--- src/rtl/axi_lite_fifo_bridge.sv ---
// AXI4-Lite slave exposing a synchronous FIFO as CONTROL / DATA_IN / DATA_OUT / STATUS registers.
// Pushes execute when both AW and W beats are held; pops execute on the AR handshake.
module axi_lite_fifo_bridge #(
    parameter int C_S_AXI_DATA_WIDTH = 32,
    parameter int C_S_AXI_ADDR_WIDTH = 4,
    parameter int FIFO_WIDTH         = 8,
    parameter int FIFO_DEPTH         = 16,
    parameter int AF_THRESH          = 12
) (
    input  logic                            s_axi_aclk,
    input  logic                            s_axi_areset,
    input  logic [C_S_AXI_ADDR_WIDTH-1:0]   s_axi_awaddr,
    input  logic                            s_axi_awvalid,
    output logic                            s_axi_awready,
    input  logic [C_S_AXI_DATA_WIDTH-1:0]   s_axi_wdata,
    input  logic [C_S_AXI_DATA_WIDTH/8-1:0] s_axi_wstrb,
    input  logic                            s_axi_wvalid,
    output logic                            s_axi_wready,
    output logic [1:0]                      s_axi_bresp,
    output logic                            s_axi_bvalid,
    input  logic                            s_axi_bready,
    input  logic [C_S_AXI_ADDR_WIDTH-1:0]   s_axi_araddr,
    input  logic                            s_axi_arvalid,
    output logic                            s_axi_arready,
    output logic [C_S_AXI_DATA_WIDTH-1:0]   s_axi_rdata,
    output logic [1:0]                      s_axi_rresp,
    output logic                            s_axi_rvalid,
    input  logic                            s_axi_rready,
    output logic                            irq
);

    localparam int DW    = C_S_AXI_DATA_WIDTH;
    localparam int PTR_W = (FIFO_DEPTH > 1) ? $clog2(FIFO_DEPTH) : 1;
    localparam int CNT_W = $clog2(FIFO_DEPTH + 1);

    localparam logic [1:0] RESP_OKAY   = 2'b00;
    localparam logic [1:0] RESP_SLVERR = 2'b10;

    typedef enum logic [1:0] {
        REG_CONTROL  = 2'd0,
        REG_DATA_IN  = 2'd1,
        REG_DATA_OUT = 2'd2,
        REG_STATUS   = 2'd3
    } reg_sel_e;

    // Handshake rule: a beat transfers on the rising edge where valid and ready are both 1;
    // a source holds valid and payload stable until then.

    logic                  r_awready;
    logic                  r_wready;
    logic                  r_aw_full;
    logic                  r_w_full;
    reg_sel_e              r_aw_sel;
    logic [DW-1:0]         r_wdata;
    logic                  r_wstrb0;
    logic                  r_bvalid;
    logic [1:0]            r_bresp;

    logic                  r_arready;
    logic                  r_rvalid;
    logic [1:0]            r_rresp;
    logic [DW-1:0]         r_rdata;

    logic                  r_en;
    logic                  r_irq_en;
    logic                  r_ovf;
    logic                  r_unf;

    logic [FIFO_WIDTH-1:0] r_mem [FIFO_DEPTH];
    logic [PTR_W-1:0]      r_wptr;
    logic [PTR_W-1:0]      r_rptr;
    logic [CNT_W-1:0]      r_count;

    logic                  w_aw_hs;
    logic                  w_w_hs;
    logic                  w_b_hs;
    logic                  w_ar_hs;
    logic                  w_r_hs;
    logic                  w_wr_exec;
    logic                  w_aw_full_nxt;
    logic                  w_w_full_nxt;
    logic                  w_bvalid_nxt;
    reg_sel_e              w_ar_sel;
    logic                  w_empty;
    logic                  w_full;
    logic                  w_afull;
    logic                  w_push_req;
    logic                  w_push_ok;
    logic                  w_pop_req;
    logic                  w_pop_ok;
    logic                  w_ovf_set;
    logic                  w_unf_set;
    logic                  w_flush;
    logic                  w_ctrl_wr;
    logic                  w_status_clr;
    logic [1:0]            w_wr_resp;
    logic [DW-1:0]         w_status;
    logic [DW-1:0]         w_head_ext;
    logic [DW-1:0]         w_rd_data;
    logic [1:0]            w_rd_resp;
    logic                  w_unused;

    assign w_aw_hs   = s_axi_awvalid & r_awready;
    assign w_w_hs    = s_axi_wvalid & r_wready;
    assign w_b_hs    = r_bvalid & s_axi_bready;
    assign w_ar_hs   = s_axi_arvalid & r_arready;
    assign w_r_hs    = r_rvalid & s_axi_rready;
    assign w_wr_exec = r_aw_full & r_w_full & ~r_bvalid;

    assign w_aw_full_nxt = (r_aw_full | w_aw_hs) & ~w_wr_exec;
    assign w_w_full_nxt  = (r_w_full | w_w_hs) & ~w_wr_exec;
    assign w_bvalid_nxt  = w_wr_exec | (r_bvalid & ~w_b_hs);

    assign w_ar_sel = reg_sel_e'(s_axi_araddr[3:2]);
    assign w_empty  = (r_count == '0);
    assign w_full   = (r_count == CNT_W'(FIFO_DEPTH));
    assign w_afull  = (r_count >= CNT_W'(AF_THRESH));

    // A pop in the same cycle frees a slot, so a push into a full FIFO still succeeds.
    assign w_pop_req    = w_ar_hs & (w_ar_sel == REG_DATA_OUT);
    assign w_pop_ok     = w_pop_req & r_en & ~w_empty;
    assign w_unf_set    = w_pop_req & r_en & w_empty;
    assign w_push_req   = w_wr_exec & (r_aw_sel == REG_DATA_IN);
    assign w_push_ok    = w_push_req & r_en & (~w_full | w_pop_ok);
    assign w_ovf_set    = w_push_req & r_en & w_full & ~w_pop_ok;
    assign w_ctrl_wr    = w_wr_exec & (r_aw_sel == REG_CONTROL) & r_wstrb0;
    assign w_flush      = w_ctrl_wr & r_wdata[1];
    assign w_status_clr = w_wr_exec & (r_aw_sel == REG_STATUS);
    assign w_wr_resp    = (w_push_req & ~w_push_ok) ? RESP_SLVERR : RESP_OKAY;

    assign irq = r_irq_en & ~w_empty;

    always_comb begin
        w_status               = '0;
        w_status[0]            = w_empty;
        w_status[1]            = w_full;
        w_status[2]            = w_afull;
        w_status[3]            = r_ovf;
        w_status[4]            = r_unf;
        w_status[8 +: CNT_W]   = r_count;

        w_head_ext                   = '0;
        w_head_ext[FIFO_WIDTH-1:0]   = r_mem[r_rptr];

        w_rd_data = '0;
        w_rd_resp = RESP_OKAY;
        case (w_ar_sel)
            REG_CONTROL: begin
                w_rd_data[0] = r_en;
                w_rd_data[2] = r_irq_en;
            end
            REG_DATA_OUT: begin
                if (w_pop_ok) w_rd_data = w_head_ext;
                else          w_rd_resp = RESP_SLVERR;
            end
            REG_STATUS: w_rd_data = w_status;
            default: ;
        endcase
    end

    always_ff @(posedge s_axi_aclk) begin
        if (s_axi_areset) begin
            r_awready <= 1'b0;
            r_wready  <= 1'b0;
            r_aw_full <= 1'b0;
            r_w_full  <= 1'b0;
            r_aw_sel  <= REG_CONTROL;
            r_wdata   <= '0;
            r_wstrb0  <= 1'b0;
            r_bvalid  <= 1'b0;
            r_bresp   <= RESP_OKAY;
        end else begin
            r_aw_full <= w_aw_full_nxt;
            r_w_full  <= w_w_full_nxt;
            r_awready <= ~w_aw_full_nxt & ~w_bvalid_nxt;
            r_wready  <= ~w_w_full_nxt & ~w_bvalid_nxt;
            r_bvalid  <= w_bvalid_nxt;
            if (w_aw_hs) r_aw_sel <= reg_sel_e'(s_axi_awaddr[3:2]);
            if (w_w_hs) begin
                r_wdata  <= s_axi_wdata;
                r_wstrb0 <= s_axi_wstrb[0];
            end
            if (w_wr_exec) r_bresp <= w_wr_resp;
        end
    end

    always_ff @(posedge s_axi_aclk) begin
        if (s_axi_areset) begin
            r_arready <= 1'b0;
            r_rvalid  <= 1'b0;
            r_rresp   <= RESP_OKAY;
            r_rdata   <= '0;
        end else begin
            r_arready <= ~(w_ar_hs | (r_rvalid & ~w_r_hs));
            if (w_ar_hs) begin
                r_rvalid <= 1'b1;
                r_rdata  <= w_rd_data;
                r_rresp  <= w_rd_resp;
            end else if (w_r_hs) begin
                r_rvalid <= 1'b0;
            end
        end
    end

    // Set wins over a same-cycle W1C so an error event is never silently lost.
    always_ff @(posedge s_axi_aclk) begin
        if (s_axi_areset) begin
            r_en     <= 1'b0;
            r_irq_en <= 1'b0;
            r_ovf    <= 1'b0;
            r_unf    <= 1'b0;
        end else begin
            if (w_ctrl_wr) begin
                r_en     <= r_wdata[0];
                r_irq_en <= r_wdata[2];
            end
            if (w_ovf_set)                      r_ovf <= 1'b1;
            else if (w_status_clr & r_wdata[3]) r_ovf <= 1'b0;
            if (w_unf_set)                      r_unf <= 1'b1;
            else if (w_status_clr & r_wdata[4]) r_unf <= 1'b0;
        end
    end

    always_ff @(posedge s_axi_aclk) begin
        if (s_axi_areset) begin
            r_wptr  <= '0;
            r_rptr  <= '0;
            r_count <= '0;
        end else if (w_flush) begin
            r_wptr  <= '0;
            r_rptr  <= '0;
            r_count <= '0;
        end else begin
            if (w_push_ok) r_wptr <= r_wptr + PTR_W'(1);
            if (w_pop_ok)  r_rptr <= r_rptr + PTR_W'(1);
            case ({w_push_ok, w_pop_ok})
                2'b10:   r_count <= r_count + CNT_W'(1);
                2'b01:   r_count <= r_count - CNT_W'(1);
                default: r_count <= r_count;
            endcase
        end
    end

    always_ff @(posedge s_axi_aclk) begin
        if (w_push_ok) r_mem[r_wptr] <= r_wdata[FIFO_WIDTH-1:0];
    end

    assign s_axi_awready = r_awready;
    assign s_axi_wready  = r_wready;
    assign s_axi_bvalid  = r_bvalid;
    assign s_axi_bresp   = r_bresp;
    assign s_axi_arready = r_arready;
    assign s_axi_rvalid  = r_rvalid;
    assign s_axi_rresp   = r_rresp;
    assign s_axi_rdata   = r_rdata;

    assign w_unused = ^{s_axi_awaddr[1:0], s_axi_araddr[1:0], s_axi_wstrb, r_wdata};

endmodule

--- config.mk ---
export PLATFORM = asap7
export DESIGN_NAME = axi_lite_fifo_bridge
export DESIGN_NICKNAME = d
export VERILOG_FILES = /design/src/rtl/axi_lite_fifo_bridge.sv
export SDC_FILE = /design/constraint.sdc
export NUM_CORES = 1
export LEC_CHECK = 0
export ABC_AREA = 1
export BUFFER_PORTS_ARGS = -buffer_cell BUFx4_ASAP7_75t_R
export CAP_MARGIN = 20
export CORE_ASPECT_RATIO = 0.75
export CORE_UTILIZATION = 44
export CORNER = TC
export DETAILED_ROUTE_END_ITERATION = 12
export PLACE_DENSITY = 0.61
export SLEW_MARGIN = 20
export SYNTH_ARGS = -nofsm -noshare
export SYNTH_HDL_FRONTEND = slang
export SYNTH_SLANG_ARGS = --single-unit
--- constraint.sdc ---
# times in ps, capacitances in fF
create_clock -name s_axi_aclk -period 930 [get_ports s_axi_aclk]
set_input_delay 46.5 -clock s_axi_aclk [delete_from_list [all_inputs] [get_ports s_axi_aclk]]
set_output_delay 46.5 -clock s_axi_aclk [all_outputs]
set_load 1 [all_outputs]
--- asap7_excerpts/config.mk ---
# Some lines of asap7/config.mk
# A value set with ?= is a default, which the design's own settings replace.
export DONT_USE_CELLS          = *x1p*_ASAP7* *xp*_ASAP7*
export DONT_USE_CELLS          += SDF* ICG*
export MIN_ROUTING_LAYER       ?= M2
export MIN_CLK_ROUTING_LAYER   ?= M4
export MAX_ROUTING_LAYER       ?= M7
--- asap7_excerpts/tech.lef ---
# Some lines of asap7/lef/asap7_tech_1x_201209.lef
LAYER M2
  TYPE ROUTING ;
  DIRECTION HORIZONTAL ;
  WIDTH 0.018 ;
  PITCH 0.045 0.036 ;
END M2
LAYER M3
  TYPE ROUTING ;
  DIRECTION VERTICAL ;
  PITCH 0.036 ;
  WIDTH 0.018 ;
END M3
LAYER M4
  TYPE ROUTING ;
  DIRECTION HORIZONTAL ;
  PITCH 0.048 ;
  WIDTH 0.024 ;
END M4
LAYER M5
  TYPE ROUTING ;
  DIRECTION VERTICAL ;
  PITCH 0.048 ;
  WIDTH 0.024 ;
END M5
LAYER M6
  TYPE ROUTING ;
  DIRECTION HORIZONTAL ;
  PITCH 0.064 ;
  WIDTH 0.032 ;
END M6
LAYER M7
  TYPE ROUTING ;
  DIRECTION VERTICAL ;
  PITCH 0.064 ;
  WIDTH 0.032 ;
  TYPE ROUTING ;
  DIRECTION VERTICAL ;
END M7
# Some lines of asap7/lef/asap7sc7p5t_28_R_1x_220121a.lef
SITE asap7sc7p5t
  CLASS CORE ;
  SIZE 0.054 BY 0.270 ;
END asap7sc7p5t
--- asap7_excerpts/setRC.tcl ---
# Some lines of asap7/setRC.tcl
# Resistance in kohm and capacitance in fF, per um of wire. Final timing uses extracted values instead.
set_layer_rc -layer M2 -resistance 4.62311E-02 -capacitance 1.84542E-01
set_layer_rc -layer M3 -resistance 3.63251E-02 -capacitance 1.53955E-01
set_layer_rc -layer M4 -resistance 2.03083E-02 -capacitance 1.89434E-01
set_layer_rc -layer M5 -resistance 1.93005E-02 -capacitance 1.71593E-01
set_layer_rc -layer M6 -resistance 1.18619E-02 -capacitance 1.76146E-01
set_layer_rc -layer M7 -resistance 1.25311E-02 -capacitance 1.47030E-01
set_wire_rc -signal -resistance 3.23151E-02 -capacitance 1.73323E-01
set_wire_rc -clock -resistance 5.13971E-02 -capacitance 1.44549E-01
--- asap7_excerpts/cells.lib ---
/* An excerpt, not the whole library; the values are those that the flow read. It holds, for a
   selection of cell families, the type with the most total area after synthesis (run 1). Some cells
   of the worst setup path after layout (run 1) are included. Some of that path's arcs have their
   delay table, with only the index points near the path's slews and loads. Units and nominal
   conditions, the same in each file, are given once. Other cells, attributes and tables are
   omitted. */
/* asap7/lib/NLDM/asap7sc7p5t_AO_RVT_TT_nldm_211120.lib.gz */
library (asap7sc7p5t_AO_RVT_TT_nldm_211120) {
  delay_model : table_lookup;
  capacitive_load_unit (1,ff);
  leakage_power_unit : "1pW";
  time_unit : "1ps";
  voltage_unit : "1V";
  nom_temperature : 25;
  nom_voltage : 0.7;
  operating_conditions (PVT_0P7V_25C) {
    process : 1;
    temperature : 25;
    voltage : 0.7;
  }
  cell (AOI21x1_ASAP7_75t_R) {
    area : 0.11664;
    leakage_power () {
      value : 126.959;
    }
    pin (Y) {
      direction : output;
      function : "(!A1 * !B) + (!A2 * !B)";
    }
    pin (A1) {
      direction : input;
      capacitance : 1.11252;
    }
    pin (A2) {
      direction : input;
      capacitance : 0.963289;
    }
    pin (B) {
      direction : input;
      capacitance : 1.13437;
    }
  }
}
/* asap7/lib/NLDM/asap7sc7p5t_INVBUF_RVT_TT_nldm_220122.lib.gz */
library (asap7sc7p5t_INVBUF_RVT_TT_nldm_211120) {
  lu_table_template (delay_template_7x7_x1) {
    variable_1 : input_net_transition;
    variable_2 : total_output_net_capacitance;
  }
  cell (INVx2_ASAP7_75t_R) {
    area : 0.05832;
    pin (Y) {
      direction : output;
      function : "!A";
      timing () {
        related_pin : "A";
        timing_sense : negative_unate;
        timing_type : combinational;
        cell_fall (delay_template_7x7_x1) {
          index_1 ("160, 320");
          index_2 ("5.76, 11.52");
          values ( \
            "43.4081, 62.7872", \
            "57.5861, 84.5454" \
          );
        }
      }
    }
    pin (A) {
      direction : input;
      capacitance : 1.19281;
    }
  }
}
/* asap7/lib/NLDM/asap7sc7p5t_OA_RVT_TT_nldm_211120.lib.gz */
library (asap7sc7p5t_OA_RVT_TT_nldm_211120) {
  cell (OAI21x1_ASAP7_75t_R) {
    area : 0.11664;
    leakage_power () {
      value : 140.085;
    }
    pin (Y) {
      direction : output;
      function : "(!A1 * !A2) + (!B)";
    }
    pin (A1) {
      direction : input;
      capacitance : 1.1124;
    }
    pin (A2) {
      direction : input;
      capacitance : 0.952497;
    }
    pin (B) {
      direction : input;
      capacitance : 1.25069;
    }
  }
}
/* asap7/lib/NLDM/asap7sc7p5t_SEQ_RVT_TT_nldm_220123.lib */
library (asap7sc7p5t_SEQ_RVT_TT_nldm_220123) {
  lu_table_template (delay_template_7x7) {
    variable_1 : input_net_transition;
    variable_2 : total_output_net_capacitance;
  }
  cell (DFFHQNx1_ASAP7_75t_R) {
    area : 0.2916;
    leakage_power () {
      value : 229.737;
    }
    pin (QN) {
      direction : output;
      function : "IQN";
      timing () {
        related_pin : "CLK";
        timing_sense : non_unate;
        timing_type : rising_edge;
        cell_rise (delay_template_7x7) {
          index_1 ("5, 10, 20");
          index_2 ("0.72, 1.44, 2.88");
          values ( \
            "46.8856, 51.7585, 59.6949", \
            "48.6113, 53.4897, 61.4278", \
            "51.8696, 56.7494, 64.6866" \
          );
        }
      }
    }
    pin (CLK) {
      direction : input;
      capacitance : 0.474736;
    }
    pin (D) {
      direction : input;
      capacitance : 0.558822;
    }
    ff (IQN,IQNN) {
      clocked_on : "CLK";
      next_state : "!D";
    }
  }
}
/* asap7/lib/NLDM/asap7sc7p5t_SIMPLE_RVT_TT_nldm_211120.lib.gz */
library (asap7sc7p5t_SIMPLE_RVT_TT_nldm_211120) {
  lu_table_template (delay_template_7x7_x1) {
    variable_1 : input_net_transition;
    variable_2 : total_output_net_capacitance;
  }
  cell (NAND2x1_ASAP7_75t_R) {
    area : 0.08748;
    leakage_power () {
      value : 91.2355;
    }
    pin (Y) {
      direction : output;
      function : "(!A) + (!B)";
    }
    pin (A) {
      direction : input;
      capacitance : 0.990183;
    }
    pin (B) {
      direction : input;
      capacitance : 0.990331;
    }
  }
  cell (NAND2x2_ASAP7_75t_R) {
    area : 0.1458;
    pin (Y) {
      direction : output;
      function : "(!A) + (!B)";
      timing () {
        related_pin : "B";
        timing_sense : negative_unate;
        timing_type : combinational;
        cell_rise (delay_template_7x7_x1) {
          index_1 ("5, 10, 20");
          index_2 ("11.52, 23.04, 46.08");
          values ( \
            "29.141, 52.0179, 97.6616", \
            "30.8196, 53.7091, 99.3381", \
            "34.3481, 57.3793, 103.087" \
          );
        }
      }
    }
    pin (A) {
      direction : input;
      capacitance : 1.92205;
    }
    pin (B) {
      direction : input;
      capacitance : 2.03952;
    }
  }
  cell (NOR2x1_ASAP7_75t_R) {
    area : 0.08748;
    leakage_power () {
      value : 82.0628;
    }
    pin (Y) {
      direction : output;
      function : "(!A * !B)";
    }
    pin (A) {
      direction : input;
      capacitance : 1.00136;
    }
    pin (B) {
      direction : input;
      capacitance : 1.01718;
    }
  }
  cell (NOR2x2_ASAP7_75t_R) {
    area : 0.1458;
    pin (Y) {
      direction : output;
      function : "(!A * !B)";
      timing () {
        related_pin : "B";
        timing_sense : negative_unate;
        timing_type : combinational;
        cell_rise (delay_template_7x7_x1) {
          index_1 ("40, 80");
          index_2 ("2.88, 5.76, 11.52, 23.04");
          values ( \
            "20.4957, 27.949, 39.6375, 62.1807", \
            "26.5314, 36.6688, 52.0416, 75.9927" \
          );
        }
      }
    }
    pin (A) {
      direction : input;
      capacitance : 1.93079;
    }
    pin (B) {
      direction : input;
      capacitance : 2.05083;
    }
  }
}
Use of the excerpt's cells after synthesis (run 1)
{ "synth_cells_by_type": {"columns": ["lib_cell", "count", "area_um2"], "rows": [
  ["DFFHQNx1", 182, 53.071],
  ["OAI21x1", 164, 19.129],
  ["AOI21x1", 96, 11.197],
  ["NAND2x1", 91, 7.961],
  ["NOR2x1", 76, 6.648],
  ["NAND2x2", 6, 0.875],
  ["NOR2x2", 6, 0.875],
  ["INVx2", 9, 0.525],
  ["types not in the excerpt (27)", 465, 40.197],
  ["all cells", 1095, 140.478]
]} }

Worst setup path after layout (run 1), arc by arc
With extracted wires. A load is pins plus wire; the timer also models wire resistance, so a delay can differ from the table's value at that load.
{ "layout_path_start": {"kind": "reg2reg", "launch_clk_at_ps": 88.6} }
{ "layout_arcs": {"columns": ["lib_cell", "pins", "edges", "input_wire_delay_ps", "in_slew_ps", "output_load_fF", "cell_delay_ps", "t_out_ps"], "rows": [
  ["DFFHQNx1", "CLK -> QN", "rise -> rise", 0.0, 18.6, 2.82, 63.8, 152.5],
  ["INVx3", "A -> Y", "rise -> fall", 0.1, 36.9, 2.67, 13.3, 165.9],
  ["NAND2x2", "B -> Y", "fall -> rise", 0.2, 14.8, 15.68, 38.6, 204.7],
  ["NOR3x2", "A -> Y", "rise -> fall", 5.7, 82.2, 5.83, 37.3, 247.7],
  ["NOR2x2", "B -> Y", "fall -> rise", 0.3, 40.3, 6.98, 30.3, 278.4],
  ["NOR2x2", "B -> Y", "rise -> fall", 0.4, 40.7, 8.10, 30.5, 309.3],
  ["NAND3x2", "A -> Y", "fall -> rise", 0.2, 43.5, 0.72, 18.3, 327.8],
  ["BUFx3", "A -> Y", "rise -> rise", 0.1, 27.8, 40.09, 56.2, 384.1],
  ["INVx2", "A -> Y", "rise -> fall", 29.1, 161.0, 8.54, 52.2, 465.4],
  ["NAND2x1", "B -> Y", "fall -> rise", 0.7, 67.3, 9.06, 63.6, 529.6],
  ["OAI21x1", "A2 -> Y", "rise -> fall", 2.9, 98.3, 0.65, 18.6, 551.1]
]} }
{ "layout_path_end": {"arrival_ps": 551.1, "required_time_ps": 1007.7, "slack_ps": 456.6} }

==> results.md, run 1 <==
Flow run:
- The max-capacitance violation count is 0.

Place:
- At the end of routability-driven placement, the weighted congestion stood at around 0.55.
- The total of buffers placed on input and output ports is 40.
- Counting tap cells, the placed design contains a total of 1190 instances.
- Summed over all nets, the half-perimeter wirelength after detailed placement is slightly above 2 mm.
- The worst slack at placement is between 400 and 500 ps.

Routing:
- The detailed router put a total of about 1.4 mm of wire on M2.
- The count of nets left with antenna violations once routing finished came out at 0.
- Detailed routing inserted a total of 9137 vias.
- The DRC marker count from the first detailed-route iteration is 184.
- The M3 wirelength from detailed routing is ~1.4 mm.
- The post-detailed-route wirelength per cell is 2.43 µm.
- The number of remaining DRC errors is 0.
- The first detailed-routing pass took 4 iterations.
- The routed wire length is 3.03 mm.
- The via density per instance is 7.35.
- In the detailed route, the total length drawn on M4 is 207 µm.

Floorplanning:
- The die extent in x is 22.6 µm.
- The total die area is around 400 µm².
- The core region is 317 µm².
- The starting density of the core is 44.4%.
- The I/O pin count is 93.
- The row count is 57.
- In this run the vertical extent of the chip is ~17 µm.

Clock tree:
- The cell at the root of the clock tree is BUFx4_ASAP7_75t_R.
- The longest clock path from root to sink contains 2 buffers.
- The clock slew at the register clock pins of the worst setup and hold paths is approximately 19 ps.
- The deepest level of the CTS H-tree is 4.
- TritonCTS created 17 clock buffers.
- TritonCTS built the clock tree.
- The TritonCTS sink count is roughly 180.
- For the worst-skew pair, the clock arrives at the later sink with an insertion delay of 89 ps.

Timing:
- Setup repair after global routing left no endpoint under its margin.
- Across the routed clock network, the largest skew measured is approximately 6.6 ps.
- After layout, the worst path uses 50.9% of the clock period.
- The maximum achievable frequency is 2110 MHz.
- The number of slew-limit violations in the final report was 0.
- Setup violations remaining at the end of the flow were counted as 0.
- In the final timing run, aggregate negative setup slack is 0 ps.
- The count of endpoints failing hold in the final timing report is 0.
- In this run the tightest slew margin relative to its limit is roughly a fifth.
- The clock period minus final worst setup slack is 473 ps.
- At the pin with the least slew margin, the transition time is approximately 250 ps.
- The setup slack after layout is between 400 and 500 ps.
- The worst hold margin is between 6 and 7 ps.

Worst setup path:
- The critical path class is flip-flop to flip-flop.
- The element type at the critical path end is a flip-flop.
- The type of origin of the critical path is a flip-flop.
- The number of cells on the worst reg-to-reg path is 10.
- For the worst setup path, the data required time is ~1000 ps.
- The data arrival time at the worst-slack endpoint is approximately 550 ps.
- In this run the worst path has a maximum fanout of 33.

Cells and area:
- At the end of the flow, the number of nets in the layout was between 1000 and 1500.
- The relative area change from synthesis to final layout is 6.72%.
- The share of the core filled with cells in the final layout is 47.3%.
- The non-filler instance count after layout is around 1200.
- The fraction of layout instances using a drive strength above 1 is 17.4%.
- The final-layout fill cell count is 1595.
- The number of antenna diodes in the final layout is 0.

Power and ir drop:
- The leakage power is 143 nW.
- IR analysis of the VDD net gives a maximum drop of about 1300 µV.
- The power density over the cells is about 3100 mW/mm².

Yosys:
- Ranked by total cell area, the synthesized netlist is headed by DFFHQNx1_ASAP7_75t_R (38%), OAI21x1_ASAP7_75t_R (14%), AOI21x1_ASAP7_75t_R (8.0%).
- The area of the mapped netlist is ~140 µm².
- The share of synthesized area in the top cell type comes to 37.8%.
- After synthesis, the mean cell area works out to 0.128 µm².
- The post-synthesis register bit count is 182.
- The gate count after technology mapping is around 1100.
- The part of the Yosys area used for sequential elements is 37.8%.
- Summed over all instances, the cell type with the most area after synthesis is DFFHQNx1_ASAP7_75t_R.
- The proportion of register bits with asynchronous set or reset after synthesis is 0%.
- For this run, the number of Yosys warnings is 1.
- The dominant synthesized flop cell is DFFHQNx1_ASAP7_75t_R.
- The number of different library cells in the post-synthesis netlist is 35.

Global route:
- The first global-routing pass estimated between 4 and 5 mm of wire.
- The total global routing track utilization is 9.52%.
- Global routing finished with a remaining overflow of 0.
- The number of global-route vias before repair is about 8000.
- The maximum number of pins on one net before global-route repair is 68.

Run status:
- The run finished with clean final reports.

Worst hold path:
- The number of instances on the worst hold path is 3.
- The path category of the worst min-delay check is primary input to flip-flop.
==> timing repair <==
| item | 4_1_cts | 5_1_grt |
|---|---|---|
| endpoints found under the hold margin | 24 | 0 |
| setup endpoints to repair | 0 | 0 |
| gates resized for setup | 0 | 0 |
| hold buffers | 21 | 0 |
| setup buffers | 0 | 0 |
==> worst max-delay path: stages, from the launching register on <==
cell	delay, ps
DFFHQNx1_ASAP7_75t_R	64
INVx3_ASAP7_75t_R	13
NAND2x2_ASAP7_75t_R	39
NOR3x2_ASAP7_75t_R	37
NOR2x2_ASAP7_75t_R	30
NOR2x2_ASAP7_75t_R	31
NAND3x2_ASAP7_75t_R	18
BUFx3_ASAP7_75t_R	56
INVx2_ASAP7_75t_R	52
NAND2x1_ASAP7_75t_R	64
OAI21x1_ASAP7_75t_R	19
==> state kept, by name, indices dropped and copies added, names as in the netlist, 2 cells and up, named ones only <==
register	flops
r_aw_sel	2
r_count	5
r_mem	128
r_rptr	4
r_wdata	8
r_wptr	4
s_axi_rdata	13
==> synth_stat cells (8+ instances only) <==
| cell type | n |
|---|---|
| AO21x1_ASAP7_75t_R | 102 |
| AOI21x1_ASAP7_75t_R | 96 |
| OAI21x1_ASAP7_75t_R | 164 |
| INVx2_ASAP7_75t_R | 9 |
| NOR3x1_ASAP7_75t_R | 38 |
| NOR2x1_ASAP7_75t_R | 76 |
| BUFx2_ASAP7_75t_R | 74 |
| DFFHQNx1_ASAP7_75t_R | 182 |
| NAND2x1_ASAP7_75t_R | 91 |
| AND3x1_ASAP7_75t_R | 11 |
| OA21x2_ASAP7_75t_R | 34 |
| BUFx3_ASAP7_75t_R | 8 |
| AND2x2_ASAP7_75t_R | 17 |
| INVx1_ASAP7_75t_R | 133 |
| OA211x2_ASAP7_75t_R | 10 |
==> per-layer routing <==
metal	global-route usage [%]	up-vias	part of all wire, %
M1	-	3582	-
M2	25.5	5083	46
M3	16.9	392	45
M4	2.00	80	6.8
M5	2.34	0	2.4
M6	0	0	0
M7	0	-	0
==> cell families (layout without fill, tap and decap cells) <==
| kind of cell | Yosys count | after routing | synth area share [%] |
|---|---|---|---|
| AO/OA/AOI/OAI | 414 | 414 | 32.1 |
| XOR/XNOR | 3 | 3 | 0.343 |
| adder cells (fa/ha/maj) | 2 | 2 | 0.291 |
| buffers and inverters | 231 | 245 | 9.82 |
| flip-flops | 182 | 182 | 37.8 |
| other | 1 | 21 | 0.0311 |
| AND/OR/NAND/NOR | 262 | 262 | 19.6 |
==> path summary, 6_finish.rpt <==
check | to | slack, ps | start
max | r_mem[2][1]$_DFFE_PP_ | 457 | s_axi_arready$_SDFF_PP0_
min | s_axi_rdata[3]$_SDFFE_PP0P_ | 6 | s_axi_areset
max reg2reg | r_mem[2][1]$_DFFE_PP_ | 457 | s_axi_arready$_SDFF_PP0_
min reg2reg | r_mem[1][5]$_DFFE_PP_ | 52 | r_mem[1][5]$_DFFE_PP_
==> cell usage in the layout, fill, tap and decap left out, drive strengths merged <==
cell type  count
NAND3          7
NOR2          82
NOR3          39
OA22           2
AND3          11
OA211         10
AOI221         1
FA             2
AO21         102
OAI21        164
AND4           2
TIELO         21
OR4            1
AO32           2
BUF           92
AOI21         96
OR2            1
DFFHQN       182
XOR2           3
CKINVDC        3
OR3            5
AOI211         3
INV          150
AND2          17
OA21          34
NAND2         97
==> metrics by stage <==
step,cell area [µm²],power (mW)
2_1_floorplan,141,0.262
4_1_cts,150,0.465
6_report,150,0.464
3_5_place_dp,142,0.268
3_3_place_gp,142,0.268
5_1_grt,150,0.473
==> where the power goes <==
part / internal (mW) / switching (mW)
registers: 0.234 / 0.00533
logic: 0.00869 / 0.0121
clock network: 0.109 / 0.0941
total: 0.352 / 0.112
==> final cells by class <==
class | count | area [µm²] | area share, %
clock buffer | 23 | 4.65 | 3.10
sequential | 182 | 53.1 | 35.4
tie | 21 | 0.919 | 0.613
multi-input combinational | 681 | 73.6 | 49.1
tap | 114 | 3.32 | 2.22
clock inverter | 9 | 1.53 | 1.02
timing repair buffer | 69 | 6.31 | 4.21
inverter | 144 | 6.52 | 4.35
Power figures use the tool's default switching activity.
==> run 2, diff against run 1 <==
PLACE_DENSITY = 0.63   (was 0.61)
clock period = 400 ps   (was 930 ps; I/O delays follow)
==> results.md, run 2 (synthesis results as in run 1) <==
Timing:
- The count of endpoints failing hold in the final timing report is 0.
- Setup repair after global routing left no endpoint under its margin.
- Setup violations remaining at the end of the flow were counted as 0.
- The period utilization is between 90 and 100%.
- For the pin with the worst max-slew slack, the measured transition is between 150 and 200 ps.
- The maximum achievable frequency is roughly 2700 MHz.
- The clock period could shrink to between 300 and 400 ps.
- The setup clock skew after layout is 8.42 ps.
- The number of slew-limit violations in the final report was 0.
- Hold is met by between 4 and 5 ps.
- The total negative setup slack is 0 ps.
- The tightest slew margin relative to the limit is between 40% and 50%.

Routing:
- The detail route stage leaves a number of antenna-violating nets equal to 0.
- Dividing the detail-routed wire length by the instance count gives ~2.3 µm.
- After detailed routing, the total wire length is slightly above 3 mm.
- The via density per instance is approximately 7.3.
- The via count is between 9000 and 10000.
- Before antenna repair, the detailed router went through 4 iterations.
- For this block, the initial DRC count from the detailed router was between 100 and 150.
- The number of remaining DRC errors is 0.

Worst setup path:
- The register-to-register setup slack is around 31 ps.
- The destination of the worst register-to-register timing path is r_count[3]$_SDFFE_PP0P_.
- The worst register-to-register path has a depth of 12.
- The data arrival time at the worst-slack endpoint is 443 ps.
- The required time reported for the critical path endpoint is roughly 470 ps.
- The worst setup path is of the flip-flop to flip-flop kind.
- The type of origin of the critical path is a flip-flop.
- The largest fanout on the critical path is 3.
- In this run the critical register-to-register path is launched from r_aw_sel[1]$_SDFFE_PP0P_.
- The worst setup path is captured at a flip-flop.

Clock tree:
- Clock-pin slew was measured on the worst setup and hold paths at about 18 ps.
- In this run, CTS created clock tree buffers numbering 17.
- The worst-skew pair later-pin latency is between 90 and 100 ps.
- The TritonCTS sink count is between 150 and 200.
- CTS built an H-tree with a depth of 4.
- TritonCTS built the clock tree.
- The cell at the root of the clock tree is BUFx4_ASAP7_75t_R.
- The post-CTS resize count is 0.
- The number of buffers on the longest clock path is 2.

Cells and area:
- The post-route cell area is between 150 and 200 µm².
- The commonest non-fill, non-tap cell in the layout is DFFHQNx1_ASAP7_75t_R.
- Fill cells in the final layout number roughly 1600.
- The number of antenna diodes in the final layout is 0.
- The relative area change from synthesis to final layout is 10.8%.
- The fraction of layout instances using a drive strength above 1 is between 20% and 30%.
- The share of the core filled with cells in the final layout is approximately half.
- The register with the most flip-flops in the final layout is r_mem.
- The number of nets in the finished design is about 1200.
- The library cells used most frequently in the layout, excluding fill and tap cells, are DFFHQNx1_ASAP7_75t_R (181), OAI21x1_ASAP7_75t_R (164), INVx1_ASAP7_75t_R (132), AO21x1_ASAP7_75t_R (102), AOI21x1_ASAP7_75t_R (96).
- The flip-flop count of the largest register, all copies and words added is 128.

Place:
- The congestion estimate from routability-driven global placement came to about 0.6.
- The total of buffers placed on input and output ports is 40.
- The HPWL after detailed placement is ~2.1 mm.
- The cell area reported after detailed placement is 145 µm².

Floorplanning:
- a little over 90 I/O pins were placed.
- The row count is 57.
- The die extent in x is roughly 23 µm.
- The die covers roughly 400 µm².
- The starting density of the core is approximately 44%.
- The placeable core region is about 320 µm².
- From bottom edge to top edge, the die measures ~17 µm.

Power and ir drop:
- In this run the static leakage power is around 150 nW.
- Dividing total power by cell area gives a power density of around 7300 mW/mm².
- The worst voltage drop across the vdd grid is just under 3000 µV.

Flow run:
- The max-capacitance violation count is 0.

Global route:
- The sum of overflow across all layers after global routing is 0.
- The number of global-route vias before repair is roughly 8400.
- The first-pass GRT wire length is 4.63 mm.
- The maximum number of pins on one net before global-route repair is 55.
- Global routing used under 10% of the available tracks across all layers.

Worst hold path:
- The source of the worst hold timing path is s_axi_araddr[2].
- Along the worst hold path, the cell count comes to 6.
- The end point of the most critical hold path is s_axi_rdata[0]$_SDFFE_PP0P_.
- The tightest min-delay check is of the primary input to flip-flop type.

Run status:
- The flow ran to the end, and the final reports show no timing, DRC or antenna violations.
-- run 2: changes by cell type in the layout (fill, tap and decap cells not counted), sizes merged --
cell	change
CKINVDC	-1
BUF	+64
INV	-2
-- run 2: worst max path at each step --
| stage | from | end | depth (start not counted) |
|---|---|---|---|
| 6_report | r_aw_sel[1]$_SDFFE_PP0P_ | r_count[3]$_SDFFE_PP0P_ | 12 |
| 5_1_grt | r_count[2]$_SDFFE_PP0P_ | r_count[3]$_SDFFE_PP0P_ | 12 |
| 4_1_cts | r_aw_sel[1]$_SDFFE_PP0P_ | r_count[3]$_SDFFE_PP0P_ | 12 |
| 3_5_place_dp | r_aw_sel[1]$_SDFFE_PP0P_ | r_count[3]$_SDFFE_PP0P_ | 12 |
| 3_3_place_gp | r_aw_sel[1]$_SDFFE_PP0P_ | r_count[3]$_SDFFE_PP0P_ | 12 |
| 2_1_floorplan | s_axi_bvalid$_SDFF_PP0_ | r_count[3]$_SDFFE_PP0P_ | 12 |
-- run 2: metrics by stage --
stage                     instances  total power, mW  setup slack, ps
after floorplan                1115            0.609             34.8
after global placement         1223            0.625             34.3
after detailed placement       1223            0.625             32.4
after CTS                      1303             1.14             32.1
after global routing           1304             1.16             19.7
final                          1304             1.14             31.0
-- run 2: cell type report --
cell class / instances / area, µm² / area share [%]
repair buffers: 130 / 11.5 / 7.37
clock inverters: 6 / 1.12 / 0.722
clock buffers: 26 / 5.58 / 3.59
well taps: 114 / 3.32 / 2.14
multi-input cells: 681 / 73.6 / 47.3
inverters: 144 / 6.52 / 4.19
flip-flops and latches: 182 / 53.1 / 34.1
tie cells: 21 / 0.919 / 0.590
-- run 2: metal layers --
metal / vias up / wire length [µm] / GRT usage [%]
M1: 3703 / - / -
M2: 5308 / 1400 / 25.5
M3: 463 / 1310 / 16.5
M4: 91 / 247 / 2.46
M5: 2 / 89 / 2.60
M6: 0 / 0 / 0
M7: - / 0 / 0
-- run 2: timing repair --
item	CTS	global route
endpoints found under the hold margin	29	1
hold buffers	48	1
setup buffers	0	0
-- run 2: worst max-delay path, stage by stage (launching register included) --
cell	delay [ps]
DFFHQNx1_ASAP7_75t_R	60
INVx1_ASAP7_75t_R	21
NOR2x1_ASAP7_75t_R	26
NAND2x1_ASAP7_75t_R	24
NAND3x1_ASAP7_75t_R	26
INVx1_ASAP7_75t_R	28
FAx1_ASAP7_75t_R	34
INVx1_ASAP7_75t_R	25
FAx1_ASAP7_75t_R	36
OR3x1_ASAP7_75t_R	27
OAI21x1_ASAP7_75t_R	14
AND2x2_ASAP7_75t_R	23
NOR2x1_ASAP7_75t_R	10
-- run 2: power by group --
group | leakage (nW) | switching, mW | internal [mW] | total [mW]
clock network | 9.35 | 0.219 | 0.302 | 0.521
registers | 39.6 | 0.00835 | 0.545 | 0.553
logic | 104 | 0.0345 | 0.0269 | 0.0615
==> run 3, diff against run 2 <==
CELL_PAD_IN_SITES_DETAIL_PLACEMENT = 0   (was not set)
CELL_PAD_IN_SITES_GLOBAL_PLACEMENT = 1   (was not set)
CTS_BUF_LIST = BUFx8_ASAP7_75t_R   (was not set)
PLACE_DENSITY = 0.76   (was 0.63)
==> results.md, run 3 (synthesis results as in run 1) <==
Run status:
- The flow ran to the end, and the final reports show no timing, DRC or antenna violations.

Worst hold path:
- The source of the worst hold timing path is s_axi_bready.
- The number of instances on the worst hold path is 4.
- In this run the worst hold path is classified as primary input to flip-flop.
- The end point of the most critical hold path is s_axi_bvalid$_SDFF_PP0_.

Routing:
- The number of remaining DRC errors is 0.
- The via density per instance is roughly 7.3.
- The routed wire length is 3.01 mm.
- After detailed routing, the wire length on M2 is around 1.4 mm.
- For this block, the initial DRC count from the detailed router was roughly 150.
- The M3 wirelength from detailed routing is between 1 and 1.5 mm.
- The routed length on M4 is 267 µm.
- The first detailed-routing pass took 3 iterations.
- Once detail routing completed, the nets flagged for antenna violations numbered 0.
- The post-detailed-route wirelength per cell is approximately 2.4 µm.
- The via count is between 9000 and 10000.

Power and ir drop:
- The final total power is between 0.9 and 1 mW.
- The worst voltage drop across the vdd grid is 2700 µV.
- The power density over the cells is between 6000 and 7000 mW/mm².
- The leakage power is roughly 150 nW.

Timing:
- The count of endpoints failing hold in the final timing report came to 0.
- The period utilization is a little over nine tenths.
- Setup repair after global routing left no endpoint under its margin.
- The number of endpoints failing setup at the final stage is 0.
- The slew of the pin with the lowest slew margin is ~160 ps.
- The routed design could run at a clock period as short as between 300 and 400 ps.
- The total negative setup slack is 0 ps.
- The maximum achievable frequency is approximately 2700 MHz.
- Across all hold checks on the routed design, the worst slack comes to around 6.6 ps.
- The number of slew-limit violations in the final report is 0.
- The setup clock skew after layout is between 6 and 7 ps.
- The tightest slew margin relative to the limit is between 40 and 50%.

Cells and area:
- The register with the highest flop count is r_mem.
- The final antenna diode count is 0.
- In the layout the commonest cells are DFFHQNx1_ASAP7_75t_R (181), OAI21x1_ASAP7_75t_R (164), INVx1_ASAP7_75t_R (134), AO21x1_ASAP7_75t_R (102), AOI21x1_ASAP7_75t_R (96).
- The flip-flop count of the largest register, all copies and words added is roughly 130.
- The post-route cell area is around 150 µm².
- The relative area change from synthesis to final layout is 8.23%.
- The post-route netlist has 19.8% of its cells at a drive strength greater than 1.
- The library cell used most frequently in the layout, excluding fill and tap cells, is DFFHQNx1_ASAP7_75t_R.
- The number of nets in the finished design is roughly 1200.
- The share of the core filled with cells in the final layout is around half.

Clock tree:
- The clock tree from TritonCTS is built.
- In this run, CTS created clock tree buffers numbering 17.
- The deepest level of the CTS H-tree is 4.
- The clock passes through at most 2 buffers.
- The cell at the root of the clock tree is BUFx8_ASAP7_75t_R.
- The clock slew at the register clock pins of the worst setup and hold paths is approximately 22 ps.
- The post-CTS resize count is 0.
- The setup fix buffers added after clock tree synthesis is 0.
- Clock tree synthesis found a total of 182 sinks.
- For the worst-skew pair, the clock arrives at the later sink with an insertion delay of 68 ps.

Floorplanning:
- The starting density of the core is between 40% and 50%.
- The region available for standard cell placement spans 317 µm².
- The die covers 395 µm².
- In this run the count of I/O pins placed on the die edge is 93.
- From left edge to right edge, the die measures roughly 23 µm.
- The vertical die dimension is 17.5 µm.
- The floorplan has between 50 and 60 rows.

Worst setup path:
- The startpoint identified for the worst register-to-register timing path is r_aw_sel[1]$_SDFFE_PP0P_.
- The critical path class is flip-flop to flip-flop.
- Across all register-to-register paths, the minimum setup slack is approximately 23 ps.
- The data arrival time at the worst-slack endpoint is 429 ps.
- The worst register-to-register path has a depth of 12.
- The largest fanout on the critical path is 3.
- The element type at the critical path end is a flip-flop.
- The destination of the worst register-to-register timing path is r_count[3]$_SDFFE_PP0P_.
- The required time reported for the critical path endpoint is about 450 ps.
- The type of origin of the critical path is a flip-flop.

Global route:
- The total overflow left after global routing is 0.
- The first-pass GRT wire length is between 4 and 5 mm.
- Entering global routing, the biggest net connects 76 pins.
- The number of global-route vias before repair is around 8200.
- The total global routing track utilization is a little under a tenth.

Place:
- The total of buffers placed on input and output ports is 40.
- In this run the cell area measured after placement is 145 µm².
- After legalization and detailed placement, the total HPWL measured between 2 and 2.5 mm.
- The placer's final routability congestion estimate is ~0.56.

Flow run:
- The max-capacitance violation count is 0.
[run 3: changes by cell type in the layout (fill, tap and decap cells not counted), sizes merged]
cell  change
INV       +9
BUF      -34
[run 3: how the worst max path moves through the flow]
stage	startpoint	end	slack [ps]
finish	r_aw_sel[1]$_SDFFE_PP0P_	r_count[3]$_SDFFE_PP0P_	23
CTS	r_aw_sel[1]$_SDFFE_PP0P_	r_count[3]$_SDFFE_PP0P_	29
floorplan	s_axi_bvalid$_SDFF_PP0_	r_count[3]$_SDFFE_PP0P_	35
global route	r_aw_sel[1]$_SDFFE_PP0P_	r_count[3]$_SDFFE_PP0P_	11
global placement	r_aw_sel[1]$_SDFFE_PP0P_	r_count[3]$_SDFFE_PP0P_	30
detailed placement	r_aw_sel[1]$_SDFFE_PP0P_	r_count[3]$_SDFFE_PP0P_	29
[run 3: power by group]
part	internal (mW)	total, mW	switching [mW]
logic	0.0237	0.0589	0.0352
clock network	0.163	0.375	0.213
registers	0.543	0.548	0.00543
[run 3: area by class of cell]
class / instances / area, µm²
clock buffer: 17 / 2.97
clock inverter: 15 / 1.74
fill: 1589 / 165
inverter: 144 / 6.52
multi-input combinational: 681 / 73.6
sequential: 182 / 53.1
tap: 114 / 3.32
tie: 21 / 0.919
timing repair buffer: 105 / 9.91
[run 3: what timing repair did]
item,CTS,global route
endpoints found under the hold margin,24,0
hold buffers,26,0
setup endpoints to repair,0,0
[run 3: metrics by stage]
| step | cells | setup WS (ps) |
|---|---|---|
| floorplan | 1115 | 34.8 |
| global placement | 1221 | 29.6 |
| detailed placement | 1221 | 29.4 |
| CTS | 1279 | 29.3 |
| global route | 1279 | 11.3 |
| finish | 1279 | 23.4 |
[run 3: routing by layer]
| metal | part of all wire, % | GRT usage, % |
|---|---|---|
| M3 | 42 | 16.1 |
| M2 | 47 | 25.9 |
| M4 | 8.9 | 2.80 |
| M6 | 0 | 0 |
| M7 | 0 | 0 |
| M5 | 2.2 | 1.97 |
[run 3: critical path, cell delays in order, from the launching register on]
cell and delay, ps:
DFFHQNx1_ASAP7_75t_R 59, INVx1_ASAP7_75t_R 18, NOR2x1_ASAP7_75t_R 25, NAND2x1_ASAP7_75t_R 26, NAND3x1_ASAP7_75t_R 29, INVx1_ASAP7_75t_R 30
FAx1_ASAP7_75t_R 35, INVx1_ASAP7_75t_R 25, FAx1_ASAP7_75t_R 37, OR3x1_ASAP7_75t_R 28, OAI21x1_ASAP7_75t_R 14, AND2x2_ASAP7_75t_R 24
NOR2x1_ASAP7_75t_R 10
